**config.mk**
```make
export PLATFORM = asap7
export DESIGN_NAME = serial_add_ctrl
export DESIGN_NICKNAME = d
export VERILOG_FILES = /design/src/rtl/serial_add_ctrl.sv
export SDC_FILE = /design/constraint.sdc
export NUM_CORES = 1
export LEC_CHECK = 0
export BUFFER_PORTS_ARGS = -buffer_cell BUFx2_ASAP7_75t_R
export CAP_MARGIN = 20
export CORE_MARGIN = 2
export CORE_UTILIZATION = 62
export CORNER = WC
export CTS_BUF_LIST = BUFx4_ASAP7_75t_R
export DETAILED_ROUTE_END_ITERATION = 12
export PLACE_DENSITY = 0.89
export SYNTH_ARGS = -nofsm -noshare
export SYNTH_HDL_FRONTEND = slang
export SYNTH_SLANG_ARGS = --single-unit
export TNS_END_PERCENT = 50
```
**constraint.sdc**
```tcl
# times in ps, capacitances in fF
create_clock -name clk -period 940 [get_ports clk]
set_clock_uncertainty 10 [all_clocks]
set_input_delay 94 -clock clk [delete_from_list [all_inputs] [get_ports clk]]
set_output_delay 94 -clock clk [all_outputs]
set_load 2 [all_outputs]
```
**src/rtl/serial_add_ctrl.sv**
```systemverilog
// rtl/serial_add_ctrl.sv - bit-serial WIDTH-bit adder sequencer driving one shared fullAdder cell, LSB first
// Optional build macro SERIAL_ADD_SUB_EN adds a sub input for two's-complement subtraction.
module serial_add_ctrl #(
  parameter int WIDTH = 8
) (
  input  logic             clk,
  input  logic             rst_n,
  input  logic             start,
  input  logic [WIDTH-1:0] op_a,
  input  logic [WIDTH-1:0] op_b,
  input  logic             c_in,
`ifdef SERIAL_ADD_SUB_EN
  input  logic             sub,
`endif
  output logic             busy,
  output logic             done,
  output logic [WIDTH-1:0] result,
  output logic             c_out,
  output logic             fa_a,
  output logic             fa_b,
  output logic             fa_cin,
  input  logic             fa_sum,
  input  logic             fa_cout
);

  localparam int CNT_W = $clog2(WIDTH);
  localparam logic [CNT_W-1:0] LAST = CNT_W'(WIDTH - 1);

  typedef enum logic [1:0] {IDLE, RUN, DONE} state_t;

  state_t           state, state_nxt;
  logic [WIDTH-1:0] a_sr, b_sr;
  logic             carry_q;
  logic [CNT_W-1:0] cnt;
  logic             last_bit;
  logic [WIDTH-1:0] b_load;
  logic             carry_load;

  assign last_bit = (cnt == LAST);

  // Subtraction is a + ~b + 1, so only the loaded operand and seed carry differ.
  always_comb begin
`ifdef SERIAL_ADD_SUB_EN
    b_load     = sub ? ~op_b : op_b;
    carry_load = sub ? 1'b1 : c_in;
`else
    b_load     = op_b;
    carry_load = c_in;
`endif
  end

  always_ff @(posedge clk or negedge rst_n) begin
    if (!rst_n) begin
      state <= IDLE;
    end else begin
      state <= state_nxt;
    end
  end

  always_comb begin
    state_nxt = state;
    case (state)
      IDLE:    if (start) state_nxt = RUN;
      RUN:     if (last_bit) state_nxt = DONE;
      DONE:    state_nxt = IDLE;
      default: state_nxt = IDLE;
    endcase
  end

  always_comb begin
    busy   = 1'b0;
    done   = 1'b0;
    fa_a   = 1'b0;
    fa_b   = 1'b0;
    fa_cin = 1'b0;
    case (state)
      RUN: begin
        busy   = 1'b1;
        fa_a   = a_sr[0];
        fa_b   = b_sr[0];
        fa_cin = carry_q;
      end
      DONE: begin
        busy = 1'b1;
        done = 1'b1;
      end
      default: ;
    endcase
  end

  // result is not cleared on start; WIDTH shifts fully overwrite it.
  always_ff @(posedge clk or negedge rst_n) begin
    if (!rst_n) begin
      a_sr    <= '0;
      b_sr    <= '0;
      carry_q <= 1'b0;
      cnt     <= '0;
      result  <= '0;
      c_out   <= 1'b0;
    end else begin
      case (state)
        IDLE: begin
          if (start) begin
            a_sr    <= op_a;
            b_sr    <= b_load;
            carry_q <= carry_load;
            cnt     <= '0;
          end
        end
        RUN: begin
          result  <= {fa_sum, result[WIDTH-1:1]};
          a_sr    <= {1'b0, a_sr[WIDTH-1:1]};
          b_sr    <= {1'b0, b_sr[WIDTH-1:1]};
          carry_q <= fa_cout;
          cnt     <= cnt + CNT_W'(1);
          if (last_bit) c_out <= fa_cout;
        end
        default: ;
      endcase
    end
  end

endmodule

```
**asap7_excerpts/config.mk**
```make
# From asap7/config.mk (excerpt)
# The design's config.mk overrides what is set with ?=.
export DONT_USE_CELLS          = *x1p*_ASAP7* *xp*_ASAP7*
export DONT_USE_CELLS          += SDF* ICG*
export MIN_ROUTING_LAYER       ?= M2
export MIN_CLK_ROUTING_LAYER   ?= M4
export MAX_ROUTING_LAYER       ?= M7
```
**asap7_excerpts/tech.lef**
```lef
# From asap7/lef/asap7_tech_1x_201209.lef (excerpt)
LAYER M1
  TYPE ROUTING ;
  DIRECTION VERTICAL ;
  PITCH 0.036 ;
  WIDTH 0.018 ;
END M1
LAYER M2
  TYPE ROUTING ;
  DIRECTION HORIZONTAL ;
  WIDTH 0.018 ;
  PITCH 0.045 0.036 ;
END M2
LAYER M3
  TYPE ROUTING ;
  DIRECTION VERTICAL ;
  PITCH 0.036 ;
  WIDTH 0.018 ;
END M3
LAYER M4
  TYPE ROUTING ;
  DIRECTION HORIZONTAL ;
  PITCH 0.048 ;
  WIDTH 0.024 ;
END M4
LAYER M5
  TYPE ROUTING ;
  DIRECTION VERTICAL ;
  PITCH 0.048 ;
  WIDTH 0.024 ;
END M5
LAYER M6
  TYPE ROUTING ;
  DIRECTION HORIZONTAL ;
  PITCH 0.064 ;
  WIDTH 0.032 ;
END M6
LAYER M7
  TYPE ROUTING ;
  DIRECTION VERTICAL ;
  PITCH 0.064 ;
  WIDTH 0.032 ;
  TYPE ROUTING ;
  DIRECTION VERTICAL ;
END M7
# From asap7/lef/asap7sc7p5t_28_R_1x_220121a.lef (excerpt)
SITE asap7sc7p5t
  CLASS CORE ;
  SIZE 0.054 BY 0.270 ;
END asap7sc7p5t
```
**asap7_excerpts/setRC.tcl**
```tcl
# From asap7/setRC.tcl (excerpt)
# Resistance in kohm and capacitance in fF, per um of wire. Final timing uses extracted values instead.
set_layer_rc -layer M2 -resistance 4.62311E-02 -capacitance 1.84542E-01
set_layer_rc -layer M3 -resistance 3.63251E-02 -capacitance 1.53955E-01
set_layer_rc -layer M4 -resistance 2.03083E-02 -capacitance 1.89434E-01
set_layer_rc -layer M5 -resistance 1.93005E-02 -capacitance 1.71593E-01
set_layer_rc -layer M6 -resistance 1.18619E-02 -capacitance 1.76146E-01
set_layer_rc -layer M7 -resistance 1.25311E-02 -capacitance 1.47030E-01
set_wire_rc -signal -resistance 3.23151E-02 -capacitance 1.73323E-01
set_wire_rc -clock -resistance 5.13971E-02 -capacitance 1.44549E-01
```
**asap7_excerpts/cells.lib**
```liberty
/* Excerpt of the cell library that the flow read, with its values unchanged. Cells: for some kinds
   of gate, the type with the most instances after synthesis of the first run. Some cells of the
   worst setup path after layout of the first run are included. Some of that path's arcs have their
   delay table, with only the index points near the path's slews and loads. Further tables are
   examples, with their first few index points only. Units and nominal conditions, the same in each
   file, are given once. Other cells, attributes and tables are omitted. */
/* asap7/lib/NLDM/asap7sc7p5t_AO_RVT_SS_nldm_211120.lib.gz */
library (asap7sc7p5t_AO_RVT_SS_nldm_211120) {
  delay_model : table_lookup;
  capacitive_load_unit (1,ff);
  leakage_power_unit : "1pW";
  time_unit : "1ps";
  voltage_unit : "1V";
  nom_temperature : 100;
  nom_voltage : 0.63;
  operating_conditions (PVT_0P63V_100C) {
    process : 1;
    temperature : 100;
    voltage : 0.63;
  }
  cell (AOI21x1_ASAP7_75t_R) {
    area : 0.11664;
    leakage_power () {
      value : 1808.77;
    }
    pin (Y) {
      direction : output;
      function : "(!A1 * !B) + (!A2 * !B)";
    }
    pin (A1) {
      direction : input;
      capacitance : 1.02945;
    }
    pin (A2) {
      direction : input;
      capacitance : 0.885352;
    }
    pin (B) {
      direction : input;
      capacitance : 1.06635;
    }
  }
}
/* asap7/lib/NLDM/asap7sc7p5t_INVBUF_RVT_SS_nldm_220122.lib.gz */
library (asap7sc7p5t_INVBUF_RVT_SS_nldm_211120) {
  lu_table_template (delay_template_7x7_x1) {
    variable_1 : input_net_transition;
    variable_2 : total_output_net_capacitance;
  }
  cell (BUFx2_ASAP7_75t_R) {
    area : 0.0729;
    pin (Y) {
      direction : output;
      function : "A";
      timing () {
        related_pin : "A";
        timing_sense : positive_unate;
        timing_type : combinational;
        cell_fall (delay_template_7x7_x1) {
          index_1 ("10, 20, 40, 80, 160, 320");
          index_2 ("1.44, 2.88, 5.76, 11.52, 23.04");
          values ( \
            "29.3422, 33.9744, 41.8852, 56.3616, 84.4575", \
            "32.9584, 37.607, 45.5072, 60.0092, 88.1342", \
            "39.9892, 44.6455, 52.5143, 66.8659, 94.9252", \
            "51.0861, 56.051, 64.2226, 78.8034, 106.827", \
            "65.5947, 71.0918, 79.6918, 94.6481, 122.853", \
            "84.2326, 90.3932, 99.7744, 115.247, 143.56" \
          );
        }
      }
    }
    pin (A) {
      direction : input;
      capacitance : 0.5065;
    }
  }
  cell (INVx1_ASAP7_75t_R) {
    area : 0.04374;
    leakage_power () {
      value : 707.158;
    }
    pin (Y) {
      direction : output;
      function : "!A";
    }
    pin (A) {
      direction : input;
      capacitance : 0.578766;
    }
  }
}
/* asap7/lib/NLDM/asap7sc7p5t_OA_RVT_SS_nldm_211120.lib.gz */
library (asap7sc7p5t_OA_RVT_SS_nldm_211120) {
  cell (OA21x2_ASAP7_75t_R) {
    area : 0.10206;
    leakage_power () {
      value : 2495.68;
    }
    pin (Y) {
      direction : output;
      function : "(A1 * B) + (A2 * B)";
    }
    pin (A1) {
      direction : input;
      capacitance : 0.513005;
    }
    pin (A2) {
      direction : input;
      capacitance : 0.542924;
    }
    pin (B) {
      direction : input;
      capacitance : 0.531608;
    }
  }
}
/* asap7/lib/NLDM/asap7sc7p5t_SEQ_RVT_SS_nldm_220123.lib */
library (asap7sc7p5t_SEQ_RVT_SS_nldm_220123) {
  lu_table_template (delay_template_7x7) {
    variable_1 : input_net_transition;
    variable_2 : total_output_net_capacitance;
  }
  power_lut_template (passive_power_template_7x1) {
    variable_1 : input_transition_time;
  }
  cell (DFFASRHQNx1_ASAP7_75t_R) {
    area : 0.37908;
    leakage_power () {
      value : 4004.39;
    }
    pin (QN) {
      direction : output;
      function : "IQN";
      timing () {
        related_pin : "CLK";
        timing_sense : non_unate;
        timing_type : rising_edge;
        cell_fall (delay_template_7x7) {
          index_1 ("20, 40, 80");
          index_2 ("2.88, 5.76");
          values ( \
            "109.433, 129.978", \
            "116.347, 136.878", \
            "127.4, 147.952" \
          );
        }
      }
    }
    pin (CLK) {
      direction : input;
      capacitance : 0.433982;
      internal_power () {
        when : "(!D * !RESETN * !SETN * !QN)";
        rise_power (passive_power_template_7x1) {
          index_1 ("5, 10");
          values ( \
            "0.212268, 0.210696" \
          );
        }
      }
    }
    pin (D) {
      direction : input;
      capacitance : 0.527811;
    }
    pin (RESETN) {
      direction : input;
      capacitance : 0.704025;
    }
    pin (SETN) {
      direction : input;
      capacitance : 1.02641;
    }
    ff (IQN,IQNN) {
      clear : "!SETN";
      clocked_on : "CLK";
      next_state : "!D";
      preset : "!RESETN";
    }
  }
}
/* asap7/lib/NLDM/asap7sc7p5t_SIMPLE_RVT_SS_nldm_211120.lib.gz */
library (asap7sc7p5t_SIMPLE_RVT_SS_nldm_211120) {
  lu_table_template (delay_template_7x7_x1) {
    variable_1 : input_net_transition;
    variable_2 : total_output_net_capacitance;
  }
  power_lut_template (power_template_7x7_x1) {
    variable_1 : input_transition_time;
    variable_2 : total_output_net_capacitance;
  }
  cell (AND2x2_ASAP7_75t_R) {
    area : 0.08748;
    pin (Y) {
      direction : output;
      function : "(A * B)";
      timing () {
        related_pin : "A";
        timing_sense : positive_unate;
        timing_type : combinational;
        cell_fall (delay_template_7x7_x1) {
          index_1 ("80, 160");
          index_2 ("1.44, 2.88");
          values ( \
            "54.4402, 59.4088", \
            "70.7507, 76.2048" \
          );
        }
      }
    }
    pin (A) {
      direction : input;
      capacitance : 0.447496;
    }
    pin (B) {
      direction : input;
      capacitance : 0.490388;
    }
  }
  cell (OR2x2_ASAP7_75t_R) {
    area : 0.08748;
    pin (Y) {
      direction : output;
      function : "(A) + (B)";
      timing () {
        related_pin : "A";
        timing_sense : positive_unate;
        timing_type : combinational;
        cell_fall (delay_template_7x7_x1) {
          index_1 ("5, 10, 20, 40");
          index_2 ("1.44, 2.88");
          values ( \
            "35.482, 40.6937", \
            "36.8618, 42.101", \
            "39.4118, 44.6492", \
            "44.2834, 49.4875" \
          );
        }
      }
    }
    pin (A) {
      direction : input;
      capacitance : 0.473034;
    }
    pin (B) {
      direction : input;
      capacitance : 0.486821;
    }
  }
  cell (OR3x1_ASAP7_75t_R) {
    area : 0.08748;
    leakage_power () {
      value : 1201.74;
    }
    pin (Y) {
      direction : output;
      function : "(A) + (B) + (C)";
      internal_power () {
        related_pin : "C";
        rise_power (power_template_7x7_x1) {
          index_1 ("5, 10");
          index_2 ("0.72, 1.44");
          values ( \
            "0.078748, 0.0815725", \
            "0.077174, 0.0799994" \
          );
        }
      }
    }
    pin (A) {
      direction : input;
      capacitance : 0.549179;
    }
    pin (B) {
      direction : input;
      capacitance : 0.510903;
    }
    pin (C) {
      direction : input;
      capacitance : 0.511424;
    }
  }
}
```
# Yosys cells after proc, flatten, opt, wreduce, memory -nomap -nowiden
# Cells that the tools add are included.
# word_totals
output_inout_bits,14
register_bits,31
# classes
eq_ne,5
n_reduce_logical,6
n_mux,16
n_addsub,1
# op_table
cell,n
$pmux 8 s2,2
$mux 8,2
$mux 1,6
$pmux 3 s2,1
$reduce_and 2->1,3
$mux 2,2
$ne 2x2->1 const B,2
$pmux 2 s2,1
$add 3x1->3 const B,1
$eq 3x3->1 const B,1
$mux 3,1
$eq 2x1->1 const B,1
$eq 2x2->1 const B,1
$logic_not 2->1,1
$pmux 1 s2,1
$reduce_bool 2->1,1
$reduce_or 2->1,1

# Longest topological paths before layout
# Gate-level depths: netlist of the first run.
# depth
ltp_word,3
depth_mapped,6
depth_no_buf,4

# Worst setup path before layout of the first run
# Ideal clock, no wire load.
# synth_timing
path_type,register to output
startpoint,reg state[1]
endpoint,out busy
path_buffers,2
arrival_time_ps,276.7
path_stages_with_launch,6
path_slack_ps,559.3
path_cell_list,DFFASRHQNx1 > BUFx12f > INVx4 > BUFx2 > AND2x2 > OR2x2
# synth_via
elab_chain_cells,3
elab_cells_between_ends,4
# synth_lines
element,line_no,source
start: declaration,31,"state_t state, state_nxt;"
start signal: assignment,56,state <= state_nxt;
$eq 2x1->1 or $eq 2x2->1 (tied branches),76,case (state)
$reduce_or 2->1 (no line) *,-,
$mux 1 *,76,
end: declaration,15,"output logic busy,"
# Mark *: on every way between the ends. The rest lies on a longest branch, timed or not.

# Worst setup path in the final report of the first run
# layout_timing
startpoint,reg state[0]
endpoint,out busy
# Same word-level chain as after synthesis.

# The excerpt's cells in the synthesized netlist of the first run
# synth_cell_usage
cell,n,area_um2
DFFASRHQNx1,31,11.751
INVx1,26,1.137
OR3x1,23,2.012
OA21x2,15,1.531
AOI21x1,14,1.633
BUFx2,4,0.292
AND2x2,1,0.087
OR2x2,1,0.087
other types (15),49,5.540
all cells,164,24.072

# Slew, load and delay along the final worst setup path of the first run
# Loads are pin plus wire capacitance. Wire resistance can move a delay away from a plain table lookup.
# layout_launch
path_type,register to output
launch_clock_arrival_ps,76.8
# layout_path_arcs
cell,pins,edge_in_out,input_wire_delay_ps,in_slew_ps,fanout,load_fF,arc_delay_ps,out_arrival_ps
DFFASRHQNx1,CLK->QN,rise->fall,0.0,28.6,2,5.11,128.1,204.8
BUFx2,A->Y,fall->fall,0.3,84.4,26,16.80,90.2,295.3
AND2x2,A->Y,fall->fall,1.2,98.5,2,1.15,57.1,353.7
OR2x2,A->Y,fall->fall,0.1,17.1,1,0.52,35.3,389.2
BUFx2,A->Y,fall->fall,0.0,13.9,1,2.28,33.3,422.5
# layout_path_end
arrival_time_ps,422.8
required_time_ps,836.0
path_slack_ps,413.2

==> results of run 1 <==
==> area by class of cell <==
type | count | area [um^2] | share of cell area [%]
flip-flops and latches | 31 | 11.8 | 41.2
tie cells | 31 | 1.36 | 4.75
clock buffers | 6 | 0.612 | 2.15
clock inverters | 2 | 0.117 | 0.409
multi-input cells | 93 | 9.42 | 33.0
well taps | 44 | 1.28 | 4.50
inverters | 28 | 1.37 | 4.80
repair buffers | 36 | 2.62 | 9.20
==> synthesized netlist by cell type, types with 2 or more instances <==
cell,instances
AND3x1,4
AO21x1,6
AOI21x1,14
BUFx12f,3
BUFx2,4
BUFx3,3
DFFASRHQNx1,31
INVx1,26
NAND2x1,2
NOR2x1,6
OA211x2,14
OA21x2,15
OAI21x1,4
OR3x1,23
==> power by group through the flow <==
| stage | logic (mW) | registers, mW | clock network, mW |
|---|---|---|---|
| 6_report | 0.0900 | 0.0646 | 0.0196 |
| 5_1_grt | 0.0947 | 0.0656 | 0.0207 |
| 4_1_cts | 0.0904 | 0.0646 | 0.0197 |
| 3_5_place_dp | 0.0897 | 0.0653 | 0 |
| 3_3_place_gp | 0.0887 | 0.0648 | 0 |
| 2_1_floorplan | 0.0842 | 0.0617 | 0 |
==> cell families (layout without fill, tap and decap cells) <==
family	Yosys count	count (layout)
AO/OA/AOI/OAI	53	53
AND/OR/NAND/NOR	40	40
buffers and inverters	39	72
flip-flops	31	31
other	1	31
==> registers in the layout, summed over array words and instances, names as in the netlist <==
register / count
state: 2
b_sr: 8
c_out: 1
cnt: 3
result: 8
a_sr: 8
carry_q: 1
==> metrics by stage <==
stage	power [mW]	setup WS (ps)	area, um^2	utilization [%]
finish	0.174	413	28.5	78.0
global route	0.181	398	28.5	78.0
CTS	0.175	410	28.5	78.0
detailed placement	0.155	500	27.8	76.0
global placement	0.153	504	27.8	76.0
floorplan	0.146	559	25.4	-
==> worst max path at each step <==
stage                         start  endpoint  slack, ps
2_1_floorplan  state[1]$_DFFE_PN0P_      busy        559
3_3_place_gp   state[0]$_DFFE_PN0P_      busy        504
3_5_place_dp   state[0]$_DFFE_PN0P_      busy        500
4_1_cts        state[0]$_DFFE_PN0P_      busy        410
5_1_grt        state[0]$_DFFE_PN0P_      busy        398
6_report       state[0]$_DFFE_PN0P_      busy        413
==> layer usage <==
metal / vias up / global-route usage [%]
M4: 24 / 3.90
M7: - / 0
M5: 0 / 2.09
M2: 900 / 10.7
M3: 142 / 9.75
M6: 0 / 0
M1: 640 / -
==> summary.txt, run 1 <==
Clock network
  – CTS root buffer: BUFx4
  – Post-CTS Resized: 0
  – Clock slew at reported path FFs: around 30 ps
  – CTS tree: done
  – CTS buffer count: 5
  – Clock sink total: 31
  – Max Buffers Root-to-Sink: 2
  – H-tree lvl count: 2
  – Setup bufs post-CTS: 0
  – Clk Latency, worst-skew pair: just under 80 ps
  – # hold bufs at CTS: 0

Logic synthesis
  – Synth top area share: 48.8%
  – Synth unique cells: 23
  – Simple-Gate Fraction of Synth Area: roughly 15%
  – Post-synth top flop: DFFASRHQNx1
  – Post-synthesis adder-cell area fraction: 0%
  – Synth top area cells: DFFASRHQNx1 49%, OR3x1 8.4%, AOI21x1 6.8%
  – Xor/xnor share of the synthesized area: 0%
  – Largest family of logic cells by synthesized area: compound AO/OA/AOI/OAI gates
  – Ys async rst share: between 90% and 100%
  – Post-synthesis average cell area: around 0.15 um^2
  – Sequential area share after synthesis: 48.8%
  – Leading area contributor after synthesis: DFFASRHQNx1
  – Compound-Gate Fraction of Synth Area: between 20% and 30%
  – Post-synthesis cell area: roughly 24 um^2
  – Ys Warns: 1
  – Synth Register Bits: 31
  – Post-Syn Instances: between 150 and 200

GRT
  – First-pass GRT wire length: ~710 um
  – Largest net degree at the start of global routing: 32
  – Total GRT Usage: approximately 5.3%
  – Vias in the first global route: about 1500
  – Remaining global-route overflow: 0

Timing
  – Min Hold Slack: 38.5 ps
  – # setup viols final: 0
  – RSZ-0062 raised after global routing: false
  – Hold violation count in the final report: 0
  – Setup TNS: 0 ps
  – Min Tclk post-route: between 500 and 600 ps
  – Fmax: approximately 1.9 GHz
  – Part of the cycle the worst path needs: 56.0%
  – Worst Max-Slew Pin Slew: roughly 270 ps
  – Relative slew slack: approximately 15%
  – Pins Over Slew Limit: 0

Power
  – P_leak: 243 nW
  – Flop pwr share: between 30 and 40%
  – Net switching power: 0.0652 mW
  – Switching portion of total power: around 37%
  – Pwr dens: approximately 6000 nW/um^2
  – Comb pwr share: approximately half
  – VDD IR max: between 1500 and 2000 uV
  – Clock share of power: ~11%
  – Internal power: ~0.11 mW

Floorplan
  – I/O pins: 36
  – Core Box Area: between 30 and 40 um^2
  – Chip Height: just over 10 um
  – Chip Width: approximately 10 um
  – Die area: roughly 100 um^2
  – Starting Density: between 60 and 70%
  – Std cell rows: 22

Detailed routing
  – Routed Antenna Nets: 0
  – Vias: roughly 1700
  – M2 wire length: about 150 um
  – M3 wire len: approximately 200 um
  – Vias/cell: between 6 and 7
  – M4 routed WL: ~70 um
  – DRT Pass-1 Iters: 2
  – Total Routed Length: 444 um
  – DR top layer: M5
  – # DRC: 0
  – Wire per inst: 1.64 um
  – Drt initial violations: 30

Final layout
  – Syn-to-layout area delta: 18.5%
  – Share of cells above drive strength 1: 34.8%
  – # diodes: 0
  – Finished Layout Cells: between 200 and 300
  – Fillers: 190
  – Most frequent cells in the layout: 36 x BUFx2, 31 x DFFASRHQNx1, 31 x TIEHIx1, 26 x INVx1, 23 x OR3x1
  – Leading cell type in the layout, fill and taps excluded: BUFx2
  – Final net count: 248

Critical path
  – CP Class: reg2out
  – CP Max Fanout: 26
  – Reg2reg end: cnt[1]$_DFFE_PN0P_
  – CP max stage cell: DFFASRHQNx1
  – CP Launch Type: flip-flop
  – Required time worst endpoint: around 840 ps
  – Critical-path cell list: BUFx2 -> AND2x2 -> OR2x2 -> BUFx2
  – CP max stage delay: 128 ps
  – Crit-path most repeated cell: BUFx2
  – Reg2Reg Depth: 4
  – RR Startpoint: state[0]$_DFFE_PN0P_
  – Crit. path cell count: 4
  – Top delay family on crit path: flip-flops
  – Crit path buf inv count: 2
  – CP arrival: around 420 ps
  – Worst R2R Setup Slack: around 530 ps
  – Crit end category: output port

Placement
  – RePlAce Congestion: around 0.53
  – Hpwl dp: 325 um
  – PortBufs: 35
  – Placed insts: 263

Hold path
  – Hold Crit Class: in2async

Flow run
  – MaxCap Viol Count: 0

Outcome
  – Status: finished, final reports clean
Power figures use the tool's default switching activity.
==> run 2: changes to the inputs <==
--- a/config.mk
+++ b/config.mk
@@ -8,11 +8,11 @@
 export BUFFER_PORTS_ARGS = -buffer_cell BUFx2_ASAP7_75t_R
 export CAP_MARGIN = 20
 export CORE_MARGIN = 2
-export CORE_UTILIZATION = 62
+export CORE_UTILIZATION = 52
 export CORNER = WC
 export CTS_BUF_LIST = BUFx4_ASAP7_75t_R
 export DETAILED_ROUTE_END_ITERATION = 12
-export PLACE_DENSITY = 0.89
+export PLACE_DENSITY = 0.8
 export SYNTH_ARGS = -nofsm -noshare
 export SYNTH_HDL_FRONTEND = slang
 export SYNTH_SLANG_ARGS = --single-unit
==> constraint.sdc (replaced) <==
# times in ps, capacitances in fF
create_clock -name clk -period 460 [get_ports clk]
set_clock_uncertainty 10 [all_clocks]
set_input_delay 46 -clock clk [delete_from_list [all_inputs] [get_ports clk]]
set_output_delay 46 -clock clk [all_outputs]
set_load 2 [all_outputs]
==> run 2 against run 1 <==
- core utilization shrank 12 points
- cell area increased by 1.9%
- power grew 110%
- critical path depth is the same
- register-to-register slack got worse by 440 ps
- highest routed layer unchanged
- cell count up 3.3%
- combinational power increased by 110%
- sequential share of layout area is 0.78 points lower
- clock-buffer cell count rose by 1
==> summary.txt, run 2 (synthesized netlist as in run 1, its figures left out) <==
Placement
  – PortBufs: 35 (unchanged)
  – Hpwl dp: 336 um (+3.4%)
  – RePlAce Congestion: 0.498 (-6.8%)
  – Placed insts: 269 (+2.3%)
  – Cell Area, Placed: 28.1 um^2 (+1.0%)
  – Dpl ws: 77.8 ps (-422 ps)

Timing
  – # setup viols final: 0 (unchanged)
  – Setup TNS: 0 ps (unchanged)
  – Worst Max-Slew Pin Slew: 215 ps (-56.5 ps)
  – Part of the cycle the worst path needs: 96.0%
  – Hold violation count in the final report: 0 (unchanged)
  – Min Tclk post-route: 441 ps
  – Fmax: ~2.3 GHz
  – RSZ-0062 raised after global routing: false
  – Relative slew slack: 32.8% (+18 points)
  – Setup ws final: 18.6 ps (-395 ps)
  – Min Hold Slack: 6.16 ps (-32.4 ps)
  – Pins Over Slew Limit: 0 (unchanged)

GRT
  – Remaining global-route overflow: 0 (unchanged)
  – GR Util M4: 2.23% (-1.7 points)
  – First-pass GRT wire length: 744 um (+5.5%)
  – GRT busiest layer: M2
  – M2 usage: 11.1% (+0.35 points)
  – M3 Resource Use GR: 9.33% (-0.42 points)
  – Vias in the first global route: 1549 (+1.8%)
  – Total GRT Usage: 5.03% (-0.32 points)
  – Largest net degree at the start of global routing: 32 (unchanged)

Detailed routing
  – M2 wire length: 166 um (+12%)
  – M3 wire len: 227 um (+11%)
  – Total Routed Length: 469 um (+5.6%)
  – DRT Pass-1 Iters: 4 (+2)
  – Vias/cell: 6.06 (-3.7%)
  – Routed Antenna Nets: 0 (unchanged)
  – M4 routed WL: 48 um (-31%)
  – Vias: 1697 (-0.53%)
  – # DRC: 0 (unchanged)
  – Wire per inst: 1.68 um (+2.2%)
  – Drt initial violations: 40 (+33%)

Power
  – VDD IR max: 2500 uV (+32%)
  – Tot Pwr: 0.360 mW (+110%)
  – Switching portion of total power: 37.0% (-0.42 points)
  – Comb pwr share: 52.2% (+0.5 points)
  – Pwr dens: 12400 nW/um^2 (+100%)
  – Internal power: 0.227 mW (+110%)
  – P_leak: 252 nW (+3.8%)
  – Net switching power: 0.133 mW (+100%)
  – Clock share of power: 11.7% (+0.5 points)
  – Flop pwr share: 36.1% (-1.0 points)

Floorplan
  – Std cell rows: 24 (+9.1%)
  – Chip Height: 10.8 um (+5.6%)
  – Starting Density: 55.0% (-11 points)
  – Chip Width: 10.8 um (+5.6%)
  – Core Box Area: 43.7 um^2 (+20%)
  – I/O pins: 36 (unchanged)
  – Die area: 117 um^2 (+12%)

Critical path
  – Crit-path most repeated cell: BUFx2
  – Crit end category: output port
  – Crit path buf inv count: 2 (unchanged)
  – CP Launch Type: flip-flop
  – Required time worst endpoint: 404 ps (-432 ps)
  – CP Class: reg2out
  – Top delay family on crit path: flip-flops
  – Critical-path cell list: BUFx2 -> AND2x4 -> OR2x2 -> BUFx2
  – CP Max Fanout: 23 (-12%)
  – CP arrival: 385 ps (-37 ps)
  – CP max stage cell: DFFASRHQNx1
  – CP max stage delay: 117 ps (-11 ps)

Hold path
  – Hold Crit Class: in2reg

Flow run
  – MaxCap Viol Count: 0 (unchanged)

Final layout
  – Syn-to-layout area delta: 20.8%
  – Design Area, Final: 29.1 um^2 (+1.9%)
  – Leading cell type in the layout, fill and taps excluded: BUFx2
  – Fillers: 263 (+38%)
  – Largest regs: a_sr x8, b_sr x8, result x8
  – Most frequent cells in the layout: 39 x BUFx2, 31 x DFFASRHQNx1, 31 x TIEHIx1, 26 x INVx1, 23 x OR3x1
  – Final net count: 253 (+2.0%)
  – Finished Layout Cells: 280 (+3.3%)
  – Share of cells above drive strength 1: 36.2% (+1.4 points)
  – # diodes: 0 (unchanged)
  – Final Util: 66.5% (-12 points)

Clock network
  – Clock sink total: 31 (unchanged)
  – CTS root buffer: BUFx4
  – Clk Latency, worst-skew pair: 77 ps (about the same)
  – Post-CTS Resized: 0 (unchanged)
  – Max Buffers Root-to-Sink: 2 (unchanged)
  – Clock slew at reported path FFs: 30 ps (about the same)
  – H-tree lvl count: 2 (unchanged)
  – CTS buffer count: 5 (unchanged)
  – CTS tree: done

Outcome
  – Status: finished, final reports clean
run 2: repair_timing:
action                                  CTS  global route
hold buffers                              1             0
endpoints found under the setup margin    1             1
setup buffers                             1             1
hold endpoints to repair                 16             0
run 2: cell type report:
cell class / instances / area (um^2) / share of cell area [%]
Clock buffer: 7 / 0.714 / 2.46
Sequential cell: 31 / 11.8 / 40.4
Tap cell: 48 / 1.40 / 4.81
Timing Repair Buffer: 41 / 3.02 / 10.4
Clock inverter: 1 / 0.0583 / 0.201
Inverter: 28 / 1.37 / 4.71
Multi-Input combinational cell: 93 / 9.42 / 32.4
Tie cell: 31 / 1.36 / 4.66
run 2: power by group through the flow:
stage	Combinational, mW	Clock, mW	Sequential, mW
5_1_grt	0.198	0.0448	0.132
4_1_cts	0.189	0.0427	0.130
6_report	0.188	0.0422	0.130
3_3_place_gp	0.184	0	0.132
2_1_floorplan	0.172	0	0.126
3_5_place_dp	0.187	0	0.132
run 2: final timing paths:
kind / end / cells past startpoint / slack [ps] / start
setup reg to reg: b_sr[2]$_DFFE_PN0P_ / 4 / 94 / state[1]$_DFFE_PN0P_
hold reg to reg: a_sr[2]$_DFFE_PN0P_ / 1 / 74 / a_sr[2]$_DFFE_PN0P_
min in group asynchronous: b_sr[3]$_DFFE_PN0P_ / 2 / 19 / rst_n
hold / removal: result[7]$_DFFE_PN0P_ / 3 / 6 / fa_sum
max in group asynchronous: c_out$_DFFE_PN0P_ / 2 / 373 / rst_n
setup / recovery: busy / 4 / 19 / state[1]$_DFFE_PN0P_
run 2: worst min-delay path, delay by kind of cell:
kind	cells	cell delay [ps]
and+or+nand+nor	1	23
buffers and inverters	1	23
AOI/OAI and AO/OA	1	26
run 2: layer usage:
layer  part of all wire [%]  up-vias
M7                        0        -
M3                       48      108
M1                        -      650
M4                       10       27
M5                      5.8        0
M2                       35      912
M6                        0        0
==> run 3: changes to the inputs <==
--- a/config.mk
+++ b/config.mk
@@ -7,7 +7,6 @@
 export LEC_CHECK = 0
 export BUFFER_PORTS_ARGS = -buffer_cell BUFx2_ASAP7_75t_R
 export CAP_MARGIN = 20
-export CORE_MARGIN = 2
 export CORE_UTILIZATION = 52
 export CORNER = WC
 export CTS_BUF_LIST = BUFx4_ASAP7_75t_R
==> run 3 against run 2 <==
- worst hold slack got worse by 1.5 ps
- global-route usage increased by 2.1 points
- cell count increased by 0.71%
- sequential power about the same
- clock-buffer cell count decreased by 2
- flip-flop and latch count unchanged
- register-to-register slack improved by 2 ps
- non-clock buffer count increased by 3
- power decreased by 1.2%
- highest routed layer unchanged
==> summary.txt, run 3 (synthesized netlist as in run 1, its figures left out) <==
Outcome
  – Status: finished, final reports clean

Placement
  – Hpwl dp: 297 um (-11%)
  – Dpl ws: 56.2 ps (-21.6 ps)
  – PortBufs: 35 (unchanged)
  – Cell Area, Placed: 28.1 um^2 (+0.21%)
  – Placed insts: 270 (+0.37%)
  – RePlAce Congestion: 0.496 (-0.40%)

Floorplan
  – Die area: 77.5 um^2 (-34%)
  – Chip Height: 8.80 um (-19%)
  – I/O pins: 36 (unchanged)
  – Starting Density: 55.0% (unchanged)
  – Std cell rows: 24 (unchanged)
  – Chip Width: 8.80 um (-19%)
  – Core Box Area: 43.7 um^2 (unchanged)

Critical path
  – Reg2Reg Depth: 5 (+1)
  – CP max stage delay: 101 ps (-16 ps)
  – CP arrival: 362 ps (-24 ps)
  – Required time worst endpoint: 404 ps (about the same)
  – CP Class: reg2out
  – Crit end category: output port
  – Critical-path cell list: BUFx6f -> INVx8 -> AND2x4 -> OR2x2 -> BUFx2
  – CP Max Fanout: 23 (unchanged)
  – CP max stage cell: DFFASRHQNx1
  – CP Launch Type: flip-flop

Detailed routing
  – Vias/cell: 6.07 (+0.23%)
  – Total Routed Length: 419 um (-11%)
  – Drt initial violations: 30 (-25%)
  – Routed Antenna Nets: 0 (unchanged)
  – # DRC: 0 (unchanged)
  – Vias: 1713 (+0.94%)
  – Wire per inst: 1.49 um (-11%)
  – DRT Pass-1 Iters: 2 (-2)

Final layout
  – Fillers: 266 (+1.1%)
  – Finished Layout Cells: 282 (+0.71%)
  – Share of cells above drive strength 1: 36.8% (+0.55 points)
  – Design Area, Final: 29.2 um^2 (+0.45%)
  – Register Area: 11.8 um^2 (unchanged)
  – Area of the multi-input gates: 9.42 um^2 (unchanged)
  – Largest regs: a_sr x8, b_sr x8, result x8
  – Most frequent cells in the layout: 42 x BUFx2, 31 x DFFASRHQNx1, 31 x TIEHIx1, 26 x INVx1, 23 x OR3x1
  – Leading cell type in the layout, fill and taps excluded: BUFx2
  – Syn-to-layout area delta: 21.4%
  – Final net count: 256 (+1.2%)
  – # diodes: 0 (unchanged)

Power
  – P_leak: 256 nW (+1.5%)
  – VDD IR max: 2340 uV (-6.4%)
  – Pwr dens: 12200 nW/um^2 (-1.7%)

Hold path
  – Hold path depth: 3 (unchanged)
  – Hold Crit Class: in2reg

Timing
  – RSZ-0062 raised after global routing: false
  – Setup TNS: 0 ps (unchanged)
  – Min Hold Slack: 4.62 ps (-1.54 ps)
  – # setup viols final: 0 (unchanged)
  – Min Tclk post-route: 418 ps (-23.8 ps)
  – Part of the cycle the worst path needs: 90.8% (-5.2 points)
  – Pins Over Slew Limit: 0 (unchanged)
  – Worst Max-Slew Pin Slew: 214 ps (-1.33 ps)
  – Relative slew slack: 33.3% (+0.41 points)
  – Fmax: 2.39 GHz (+5.7%)
  – Setup ws final: 42.4 ps (+23.8 ps)
  – Hold violation count in the final report: 0 (unchanged)

GRT
  – Remaining global-route overflow: 0 (unchanged)
  – M2 usage: 16.5% (+5.4 points)
  – GR Util M4: 3.22% (+0.99 points)
  – Largest net degree at the start of global routing: 32 (unchanged)
  – Total GRT Usage: 7.15% (+2.1 points)
  – M3 Resource Use GR: 12.4% (+3.1 points)
  – First-pass GRT wire length: 711 um (-4.4%)
  – GRT busiest layer: M2
  – Vias in the first global route: 1607 (+3.7%)

Clock network
  – Clock sink total: 31 (unchanged)
  – CTS root buffer: BUFx4
  – H-tree lvl count: 2 (unchanged)
  – CTS buffer count: 5 (unchanged)
  – Post-CTS Resized: 0 (unchanged)
  – CTS tree: done
  – Max Buffers Root-to-Sink: 2 (unchanged)
  – Clock slew at reported path FFs: 30 ps (about the same)
  – Clk Latency, worst-skew pair: 77 ps (about the same)

Flow run
  – MaxCap Viol Count: 0 (unchanged)
[run 3: changes by cell type in the layout (fill, tap and decap cells not counted), sizes merged]
cell	change
BUF	+1
INV	+1
[run 3: area by class of cell]
| cell class | instances | share of cell area [%] |
|---|---|---|
| sequential | 31 | 40.2 |
| clock buffer | 5 | 1.75 |
| tap | 48 | 4.79 |
| inverter | 28 | 4.69 |
| tie | 31 | 4.64 |
| timing repair buffer | 44 | 11.3 |
| multi-input combinational | 93 | 32.2 |
| clock inverter | 2 | 0.399 |
[run 3: report_power, final]
part           total, mW  internal (mW)  switching (mW)
Sequential         0.129          0.108          0.0216
Clock             0.0369         0.0162          0.0206
Combinational      0.189         0.0993          0.0900
[run 3: path summary, 6_finish.rpt]
kind	start	end	slack [ps]
worst max-delay path	state[0]$_DFFE_PN0P_	busy	42
min in group asynchronous	rst_n	b_sr[4]$_DFFE_PN0P_	18
worst min register to register	a_sr[3]$_DFFE_PN0P_	a_sr[3]$_DFFE_PN0P_	74
max in group asynchronous	rst_n	state[0]$_DFFE_PN0P_	375
worst max register to register	state[0]$_DFFE_PN0P_	b_sr[4]$_DFFE_PN0P_	96
worst min-delay path	fa_sum	result[7]$_DFFE_PN0P_	5
[run 3: per-stage QoR]
step	util [%]	power, mW
after global placement	64.3	0.315
after detailed placement	64.3	0.318
after CTS	66.3	0.355
after global routing	66.8	0.370
final	66.8	0.356
after floorplan	-	0.298
[run 3: what timing repair did]
item                       4_1_cts  5_1_grt
hold endpoints to repair        11        0
setup buffers                    2        2
hold buffers                     1        0
gates cloned                     0        0
setup endpoints to repair        1        1
[run 3: worst max-delay path, delay by kind of cell (launching register included)]
family	cells	cell delay, ps
buffers and inverters	3	88
DFF	1	101
and+or+nand+nor	2	91
[run 3: per-layer routing]
layer | routed length [um] | share of wire [%]
M4 | 39 | 9.3
M5 | 27 | 6.4
M2 | 163 | 39
M7 | 0 | 0
M6 | 0 | 0
M3 | 188 | 45
